`src/rtl/bram_req_port.sv`:
```
// Request port toward the BRAM controller: owns the registered valid/addr/
// wdata/wstrb, reports the ready handshake and drops valid right after it,
// which produces the idle gap cycle. With BRAM_SELF_TEST_TIMEOUT_EN defined
// it also runs a watchdog on each outstanding request.
module bram_req_port #(
    parameter int TIMEOUT_CYCLES = 255
) (
    input  logic        clk,
    input  logic        reset_n,
    input  logic        issue,
    input  logic [31:0] issue_addr,
    input  logic [31:0] issue_wdata,
    input  logic [3:0]  issue_wstrb,
    output logic        ack,
    output logic        tmo,
    output logic        mem_valid,
    input  logic        mem_ready,
    output logic [31:0] mem_addr,
    output logic [31:0] mem_wdata,
    output logic [3:0]  mem_wstrb
);

    logic        valid_q, valid_d;
    logic [31:0] addr_q,  addr_d;
    logic [31:0] wdata_q, wdata_d;
    logic [3:0]  wstrb_q, wstrb_d;

    // ready is only meaningful while a request is outstanding
    assign ack = valid_q & mem_ready;

`ifdef BRAM_SELF_TEST_TIMEOUT_EN
    localparam logic [31:0] WDOG_LAST = 32'(TIMEOUT_CYCLES - 1);

    logic [31:0] wdog_q, wdog_d;
    logic        tmo_s;

    // Count stalled cycles of the current request; fire on the last allowed one
    always_comb begin
        wdog_d = wdog_q;
        tmo_s  = 1'b0;
        if (issue) begin
            wdog_d = 32'd0;
        end else if (valid_q && !mem_ready) begin
            if (wdog_q == WDOG_LAST) begin
                tmo_s = 1'b1;
            end else begin
                wdog_d = wdog_q + 32'd1;
            end
        end else begin
            wdog_d = wdog_q;
        end
    end

    // Watchdog counter register
    always_ff @(posedge clk or negedge reset_n) begin
        if (!reset_n) begin
            wdog_q <= 32'd0;
        end else begin
            wdog_q <= wdog_d;
        end
    end

    assign tmo = tmo_s;
`else
    assign tmo = 1'b0;
`endif

    // Load a new request, or retire it on handshake / watchdog expiry
    always_comb begin
        valid_d = valid_q;
        addr_d  = addr_q;
        wdata_d = wdata_q;
        wstrb_d = wstrb_q;
        if (issue) begin
            valid_d = 1'b1;
            addr_d  = issue_addr;
            wdata_d = issue_wdata;
            wstrb_d = issue_wstrb;
        end else if (ack || tmo) begin
            valid_d = 1'b0;
        end else begin
            valid_d = valid_q;
        end
    end

    // Request registers; an in-flight request is abandoned on reset
    always_ff @(posedge clk or negedge reset_n) begin
        if (!reset_n) begin
            valid_q <= 1'b0;
            addr_q  <= 32'd0;
            wdata_q <= 32'd0;
            wstrb_q <= 4'b0000;
        end else begin
            valid_q <= valid_d;
            addr_q  <= addr_d;
            wdata_q <= wdata_d;
            wstrb_q <= wstrb_d;
        end
    end

    assign mem_valid = valid_q;
    assign mem_addr  = addr_q;
    assign mem_wdata = wdata_q;
    assign mem_wstrb = wstrb_q;

endmodule

```
`config.mk`:
```
export PLATFORM = ihp-sg13g2
export DESIGN_NAME = bram_req_port
export DESIGN_NICKNAME = d
export VERILOG_FILES = /design/src/rtl/bram_req_port.sv
export SDC_FILE = /design/constraint.sdc
export NUM_CORES = 1
export LEC_CHECK = 0
export BUFFER_PORTS_ARGS = -buffer_cell sg13g2_buf_4
export CAP_MARGIN = 0
export CORE_MARGIN = 24
export CORE_UTILIZATION = 42
export CTS_CLUSTER_DIAMETER = 100
export CTS_CLUSTER_SIZE = 4
export DETAILED_ROUTE_END_ITERATION = 10
export GPL_TIMING_DRIVEN = 0
export HOLD_SLACK_MARGIN = 0.08
export PLACE_DENSITY = 0.87
export SYNTH_ARGS = -nofsm -noshare
export SYNTH_HDL_FRONTEND = slang
export SYNTH_SLANG_ARGS = --single-unit
```
`constraint.sdc`:
```
create_clock -name clk -period 0.8 [get_ports clk]
set_clock_uncertainty 0.1 [all_clocks]
set_input_delay 0.04 -clock clk [delete_from_list [all_inputs] [get_ports clk]]
set_output_delay 0.04 -clock clk [all_outputs]
set_load 0.01 [all_outputs]
```
==> metrics.txt, run 1 <==
Root Buffer Master buf_4; Placed Area 0.00709 sq mm; CP max FO 3; YS warnings 1; Synth top area share 68.6%; io pins 143; post-DP HPWL 9810 um; post-route cell area 0.00930 sq mm; First-pass DRT Iterations 5; Initial Util 43.1%; vias in the first global route 2,480; n_taps 0; fmax 1190 MHz; first-pass GRT wire length slightly above 20,000 um; largest net degree at the start of global routing 17; startpoint types register; status complete, but fails checks; Cell Pwr Density 995 mW/mm^2; maxcap violations 0; kind of critical path register to output pin; Critical R2R Launch mem_addr[27]; Initial DRC Count around 110; Least-Margin Pin Slew 0.249 ns; CTS Hold Buffers Added 79; WL final 15,200 um; area grow syn2layout 88.8%; Seq cells post-synth 69; crit path launch mem_valid; Die ar. 0.0244 sq mm; # DRC 0; chip width 156 um; Clock Latency Late Sink between 0.3 and 0.4 ns; WL/cell 34.3 um; commonest non-fill, non-tap cell in the layout buf_4; syn nets 222; critical path endpoint category output pin; top post-synthesis cells by area dfrbpq_1, mux2_1, mux2_2, buf_16, buf_8; clock buffer count from CTS 17; most frequent cells in the layout buf_4, dlygate4sd3_1, mux2_1; P_leak 265 nW; I/O Buffers 140; CTS Sinks 69; Synth Instances 150; Yosys cell types 10; max-slew violations 0; critical path data required time 0.66 ns; htree depth 4; via count around 2,300; setup violators final 2; area of the mapped netlist 0.00493 sq mm; Die Ht 156 um; unrepaired setup endpoints after global routing true; Yosys top cell by area dfrbpq_1; failing checks max-fanout violations, negative setup slack; headroom to the max-slew limit about nine tenths; GP Congestion approximately 0.57; crit path time final approximately 0.84 ns; Final Hold Fails 0; Final ANT Viol Nets 0; initial antenna violation count 0; HP Class primary input to asynchronous set/reset pin; Layout Nets 506; Final TNS setup -0.0724 ns; CTS max path bufs 2; worst vdd ir about 17,000 uV; final setup margin -0.0427 ns; Worst-path clk slew ~0.03 ns; max-fanout violation count 1; DR vias/cell slightly above 5; # diodes 0; CORE AREA 0.0114 sq mm; Rows 28; CTS tree built; All-Layer GR Usage under 10%; share of post-route cells with drive strength above 1 51.0%; GRT overflow 0; post-synthesis sequential area ratio 68.6%; mean area per synthesized cell 32.8 sq um; period utilization 105%; Critical Path AT 0.70 ns
-- cells by family after synthesis --
kind of cell	count (synthesis)	share of synthesized area [%]
and+or+nand+nor	1	0.184
buffers and inverters	10	5.41
muxes	68	25.4
DFF	69	68.6
AOI/OAI and AO/OA	1	0.258
other	1	0.147
-- cells in the mapped netlist --
cell	number
a21o_1	1
and2_1	1
buf_1	1
buf_16	3
buf_8	5
dfrbpq_1	69
inv_1	1
mux2_1	59
mux2_2	9
tielo	1
-- critical path, cell delays in order (launching register included) --
cell	delay, ns
dfrbpq_2	0.20
and2_1	0.09
buf_4	0.09
-- worst paths after layout --
check / end / slack, ns / cells after the start
hold / removal: mem_addr[2] / 0.09 / 3
hold reg to reg: mem_addr[19] / 0.22 / 1
min in group clk: mem_wdata[1] / 0.10 / 4
setup / recovery: ack / -0.04 / 2
max in group asynchronous: mem_addr[11] / 0.11 / 4
setup reg to reg: mem_addr[27] / 0.17 / 2
-- metal layers --
| layer | GRT usage [%] | routed length, um | vias to the layer above |
|---|---|---|---|
| Metal1 | - | - | 1162 |
| Metal2 | 22.3 | 9130 | 1103 |
| Metal3 | 11.2 | 5930 | 32 |
| Metal4 | 0 | 136 | 0 |
| Metal5 | 0 | 0 | - |
-- power by group --
part           total (W)  internal (W)  switching [W]
Clock            0.00253       0.00155       0.000981
Sequential       0.00519       0.00504       0.000147
Combinational    0.00154       0.00107       0.000470
Total            0.00926       0.00766        0.00160
-- stage by stage --
step | worst slack, ns | utilization, % | cells | total power, W | hold slack [ns]
2_1_floorplan | 0.192 | - | 150 | 0.00548 | 0.0370
3_5_place_dp | -0.395 | 62.0 | 308 | 0.00624 | 0.135
5_1_grt | -0.103 | 81.4 | 443 | 0.00957 | 0.0773
4_1_cts | -0.0518 | 77.3 | 416 | 0.00901 | 0.0793
3_3_place_gp | -0.0225 | 60.9 | 290 | 0.00619 | 0.134
6_report | -0.0427 | 81.4 | 443 | 0.00926 | 0.0879
-- layout make-up --
type                    instances  area (sq um)
inverters                       1          5.44
multi-input cells              70          1270
flip-flops and latches         69          3470
fillers                       343          2130
tie cells                       1          7.26
repair buffers                265          3830
clock inverters                11          59.9
clock buffers                  17           392
plain buffers                   9           261
-- sequential cells by signal (all words and copies together) (netlist names) --
signal,flops
mem_addr,32
mem_wdata,32
mem_wstrb,4
mem_valid,1
-- what timing repair did --
| item | in CTS | in global routing |
|---|---|---|
| setup endpoints to repair | 8 | 62 |
| hold endpoints to repair | 83 | 6 |
| gates resized for setup | 2 | 69 |
| pin swaps | 0 | 0 |
| setup buffers | 1 | 27 |
(Power assumes the default switching activity.)
==> run 2: changes to the inputs <==
- CORE_MARGIN: 24 -> not set
==> metrics.txt, run 2 (synthesized netlist as in run 1, its figures left out) <==
status complete, but fails checks (unchanged); failing checks max-fanout violations, negative setup slack (unchanged); period utilization 105% (about the same); vias in the first global route 2,472 (was 2,480); Hold Path Origin issue; Worst-path clk slew 0.03 ns (about the same); area grow syn2layout 81.6% (was 88.8%); maxcap violations 0 (unchanged); kind of critical path register to output pin (unchanged); Non-Filler Instances 417 (was 443); largest net degree at the start of global routing 17 (unchanged); pre-CTS WS -0.398 ns (was -0.395 ns); setup violators final 2 (unchanged); io pins 143 (unchanged); post-DP HPWL 8910 um (was 9810 um); Initial DRC Count 94 (was 106); Critical R2R Launch mem_addr[17] (was mem_addr[27]); # DRC 0 (unchanged); WL/cell 30.8 um (was 34.3 um); Final Hold Slack 0.0897 ns (was 0.0879 ns); FILL cells 378 (was 343); Final Hold Fails 0 (unchanged); headroom to the max-slew limit 90.1% (about the same); DR vias/cell 5.03 (was 5.19); commonest non-fill, non-tap cell in the layout buf_4 (unchanged); GRT overflow 0 (unchanged); critical path endpoint category output pin (unchanged); CTS tree built (unchanged); Final ANT Viol Nets 0 (unchanged); HP Class primary input to register (was primary input to asynchronous set/reset pin); Die Ht 143 um (was 156 um); clock buffer count from CTS 17 (unchanged); crit path launch mem_valid (unchanged); most frequent cells in the layout buf_4, dlygate4sd3_1, mux2_1 (unchanged); slowest CP cell dfrbpq_2 (unchanged); final setup margin -0.0410 ns (was -0.0427 ns); critical path data required time 0.66 ns (about the same); Die ar. 0.0205 sq mm (was 0.0244 sq mm); Least-Margin Pin Slew 0.249 ns (about the same); first-pass GRT wire length 19,200 um (was 20,500 um); Layout Nets 480 (was 506); CTS Sinks 69 (unchanged); CP max FO 3 (unchanged); initial antenna violation count 0 (unchanged); worst vdd ir 19,500 uV (was 17,100 uV); First-pass DRT Iterations 4 (was 5); Critical Path AT 0.70 ns (about the same); post-route cell area 0.00895 sq mm (was 0.00930 sq mm); CORE AREA 0.0114 sq mm (unchanged); htree depth 4 (unchanged); max-slew violations 0 (unchanged); multi-input logic area 0.00127 sq mm (unchanged); Cell Pwr Density 1010 mW/mm^2 (was 995 mW/mm^2); Rows 28 (unchanged); n_taps 0 (unchanged); final core area utilization 78.3% (was 81.4%); via count 2,096 (was 2,297); worst path buffer plus inverter count 1 (unchanged); chip width 143 um (was 156 um); Root Buffer Master buf_4 (unchanged); fmax 1190 MHz (about the same); max-fanout violation count 1 (unchanged); cell family with most CP delay flip-flops (unchanged); unrepaired setup endpoints after global routing true (unchanged); Clock Latency Late Sink 0.32 ns (was 0.33 ns); # diodes 0 (unchanged); max incr delay on CP 0.19 ns (was 0.20 ns); CTS max path bufs 2 (unchanged); placed cells 308 (unchanged); GP Congestion 0.551 (was 0.570); share of post-route cells with drive strength above 1 52.8% (was 51.0%); register area 0.00346 sq mm (was 0.00347 sq mm); crit path time final 0.841 ns (was 0.843 ns); crit path cell chain and2_1 -> buf_4 (unchanged); All-Layer GR Usage 8.84% (was 8.06%); Placed Area 0.00709 sq mm (unchanged); startpoint types register (unchanged); P_leak 276 nW (was 265 nW); WL final 12,800 um (was 15,200 um); I/O Buffers 140 (unchanged); Initial Util 43.1% (unchanged)
run 2: changes by cell type in the layout (fill, tap and decap cells not counted):
cell,before,now
buf_1,46,19
buf_4,122,140
buf_8,40,22
dfrbpq_1,18,24
dfrbpq_2,51,45
dlygate4sd3_1,79,80
run 2: where the power goes:
part	switching (W)	total [W]	internal, W
logic	0.000409	0.00137	0.000957
clock network	0.000970	0.00251	0.00154
registers	0.000136	0.00517	0.00503
run 2: path summary, 6_finish.rpt:
check / slack (ns) / end / cells past startpoint
setup / recovery: -0.04 / ack / 2
hold / removal: 0.09 / mem_addr[30] / 4
setup reg to reg: 0.26 / mem_addr[17] / 1
hold reg to reg: 0.22 / mem_wdata[5] / 1
max in group asynchronous: 0.12 / mem_wdata[13] / 4
min in group asynchronous: 0.14 / mem_addr[25] / 3
run 2: final cells by class:
class / count / share of cell area, %
plain buffers: 9 / 2.92
flip-flops and latches: 69 / 38.7
multi-input cells: 70 / 14.2
inverters: 1 / 0.0608
clock buffers: 17 / 4.38
clock inverters: 11 / 0.669
tie cells: 1 / 0.0811
repair buffers: 239 / 39.0
run 2: tightest hold or removal path, delay by kind of cell:
kind | cells | cell delay (ns)
buf+inv | 3 | 0.28
mux | 1 | 0.13
run 2: per-stage QoR:
stage / setup TNS [ns] / power (W)
after floorplan: 0 / 0.00548
after global placement: -0.519 / 0.00617
after detailed placement: -9.57 / 0.00623
after CTS: -0.0855 / 0.00900
after global routing: -0.177 / 0.00937
final: -0.0709 / 0.00905
run 2: per-layer routing:
layer	up-vias	global-route usage, %	wire, um	part of all wire, %
Metal1	1113	-	-	-
Metal2	969	24.7	7810	61
Metal3	14	12.2	4960	39
Metal4	0	0	69	0.54
Metal5	-	0	0	0
run 2: timing repair:
item / in CTS / in global routing
hold endpoints to repair: 83 / 0
endpoints found under the setup margin: 9 / 48
setup buffers: 1 / 0
gates resized for setup: 2 / 45
hold buffers: 80 / 0
==> run 3: changes to the inputs <==
- ABC_AREA: not set -> 1
- CORE_UTILIZATION: 42 -> 43
==> metrics.txt, run 3 <==
vias in the first global route 3,045 (was 2,472); Rows 29 (was 28); All-Layer GR Usage 9.86% (was 8.84%); P_leak 274 nW (was 276 nW); max-slew violations 0 (unchanged); Final Hold Fails 0 (unchanged); Worst R2R End mem_addr[8] (was mem_addr[17]); placed cells 462 (was 308); DR vias/cell 5.09 (was 5.03); r2r worst-path depth 3 (was 1); area grow syn2layout 83.4% (was 81.6%); via count 3,012 (was 2,096); clock buffer count from CTS 17 (unchanged); routed wl Metal4 438 um (was 69 um); # DRC 0 (unchanged); syn nets 368 (was 222); Critical Path AT 0.71 ns (was 0.70 ns); critical path endpoint category output pin (unchanged); CP max FO 3 (unchanged); # diodes 0 (unchanged); status complete, but fails checks (unchanged); largest net degree at the start of global routing 17 (unchanged); top post-synthesis cells by area dfrbpq_1, nand2_1, nand2_2, buf_16, buf_8 (was dfrbpq_1, mux2_1, mux2_2, buf_16, buf_8); r2r setup slk 0.18 ns (was 0.26 ns); Cell Pwr Density 934 mW/mm^2 (was 1010 mW/mm^2); CTS max path bufs 2 (unchanged); max-fanout violation count 1 (unchanged); Critical R2R Launch mem_addr[8] (was mem_addr[17]); Initial DRC Count 174 (was 94); Layout Nets 655 (was 480); Initial Util 43.8% (was 43.1%); wl on Metal2 9480 um (was 7810 um); most numerous cell in the Yosys netlist nand2_1 (was dfrbpq_1); GRT overflow 0 (unchanged); Metal3 WL 6020 um (was 4960 um); compound-gate portion of the synthesized area 0% (was 0.258%); final setup margin -0.0466 ns (was -0.0410 ns); chip width 146 um (was 143 um); Yosys top cell by area dfrbpq_1 (unchanged); headroom to the max-slew limit 89.5% (was 90.1%); I/O Buffers 140 (unchanged); HP Class primary input to asynchronous set/reset pin (was primary input to register); WL/cell 26.9 um (was 30.8 um); unrepaired setup endpoints after global routing true (unchanged); startpoint types register (unchanged); mean area per synthesized cell 18.0 sq um (was 32.8 sq um); initial antenna violation count 0 (unchanged); Worst-path clk slew 0.03 ns (about the same); commonest cells in the netlist nand2_1, dfrbpq_1, nand2_2 (was dfrbpq_1, mux2_1, mux2_2); post-synthesis simple-gate area fraction 29.6% (was 0.184%); most frequent cells in the layout nand2_1, buf_4, dlygate4sd3_1 (was buf_4, dlygate4sd3_1, mux2_1); Synth Instances 296 (was 150); Seq cells post-synth 69 (unchanged); Final ANT Viol Nets 0 (unchanged); CTS Sinks 69 (unchanged); First-pass DRT Iterations 4 (unchanged); Non-Filler Instances 592 (was 417); Synth top area share 63.5% (was 68.6%); GP Congestion 0.552 (was 0.551); n_taps 0 (unchanged); area of the mapped netlist 0.00532 sq mm (was 0.00493 sq mm); htree depth 4 (unchanged); crit path time final 0.847 ns (was 0.841 ns); CORE AREA 0.0122 sq mm (was 0.0114 sq mm); period utilization 106% (was 105%); Root Buffer Master buf_4 (unchanged); XOR/XNOR Fraction of Synth Area 0% (unchanged); kind of critical path register to output pin (unchanged); maxcap violations 0 (unchanged); fmax 1180 MHz (was 1190 MHz); post-synthesis sequential area ratio 63.5% (was 68.6%); Final Hold Slack 0.0908 ns (was 0.0897 ns); critical path data required time 0.66 ns (about the same); WL final 15,900 um (was 12,800 um); Primary FF master, synth dfrbpq_1 (unchanged); Least-Margin Pin Slew 0.264 ns (was 0.249 ns); crit path launch mem_valid (unchanged); first-pass GRT wire length 23,000 um (was 19,200 um); YS warnings 1 (unchanged); commonest non-fill, non-tap cell in the layout nand2_1 (was buf_4); setup violators final 2 (unchanged); failing checks max-fanout violations, negative setup slack (unchanged); Yosys cell types 11 (was 10); Die Ht 146 um (was 143 um); Die ar. 0.0214 sq mm (was 0.0205 sq mm); post-synthesis mux area share 0% (was 25.4%); Critical Path Sink ack (unchanged); post-DP HPWL 10,600 um (was 8910 um); CTS tree built (unchanged); io pins 143 (unchanged); largest family of logic cells by synthesized area simple AND/OR/NAND/NOR gates (was multiplexers); share of post-route cells with drive strength above 1 45.4% (was 52.8%); Clock Latency Late Sink 0.33 ns (was 0.32 ns); worst vdd ir 9870 uV (was 19,500 uV)
==> run 3: changes by cell type after synthesis, sizes merged <==
| cell | change |
|---|---|
| mux2 | -68 |
| nand2 | +207 |
| buf | +7 |
| and2 | -1 |
| a21o | -1 |
| inv | +2 |
==> run 3: how the worst min path moves through the flow <==
stage | from | endpoint | slack [ns] | cells past startpoint
4_1_cts | reset_n | mem_wdata[3] | 0.08 | 3
5_1_grt | reset_n | mem_wdata[3] | 0.1 | 3
3_3_place_gp | issue_addr[28] | mem_addr[28] | 0.10 | 3
6_report | reset_n | mem_wdata[30] | 0.09 | 3
3_5_place_dp | issue_addr[26] | mem_addr[26] | 0.11 | 3
2_1_floorplan | reset_n | mem_addr[0] | 0.04 | 0
==> run 3: through the flow <==
step | setup WS (ns) | setup TNS, ns | cell area, sq um | util (%) | power, W
2_1_floorplan | 0.232 | 0 | 5320 | - | 0.00541
3_3_place_gp | -0.0223 | -0.679 | 7360 | 60.5 | 0.00607
3_5_place_dp | -0.408 | -13.99 | 7540 | 62.1 | 0.00614
4_1_cts | -0.0497 | -0.509 | 9390 | 77.3 | 0.00896
5_1_grt | -0.0917 | -0.214 | 9760 | 80.3 | 0.00942
6_report | -0.0466 | -0.0716 | 9760 | 80.3 | 0.00912
==> run 3: logic make-up (layout without fill, tap and decap cells) <==
group	Yosys count	in the layout
buffers and inverters	19	315
AND/OR/NAND/NOR	207	207
flip-flops	69	69
other	1	1
==> run 3: what timing repair did <==
action,in CTS,in global routing
resized for setup,4,85
pin swaps,0,0
hold buffers,84,5
hold endpoints to repair,69,6
setup buffers,2,11
setup endpoints to repair,18,130
==> run 3: layout make-up <==
class,count,area [sq um]
timing repair buffer,268,3880
sequential,69,3490
fill,429,2390
multi-input combinational,207,1580
clock buffer,17,392
buffer,16,332
clock inverter,11,59.9
inverter,3,30.8
tie,1,7.26
==> run 3: where the power goes <==
part	switching (W)	internal [W]
Sequential	0.000126	0.00503
Clock	0.00101	0.00155
Combinational	0.000515	0.000892
Total	0.00165	0.00747
==> run 3: metal layers <==
| layer | global-route usage (%) | vias to the layer above | part of all wire (%) |
|---|---|---|---|
| Metal1 | - | 1526 | - |
| Metal2 | 27.7 | 1404 | 59 |
| Metal3 | 13.4 | 82 | 38 |
| Metal4 | 0.108 | 0 | 2.7 |
| Metal5 | 0 | - | 0 |
==> run 3: critical path: stages, from the launching register on <==
cell and delay (ns):
dfrbpq_2 0.20, nand2_2 0.06, inv_2 0.04, buf_8 0.07
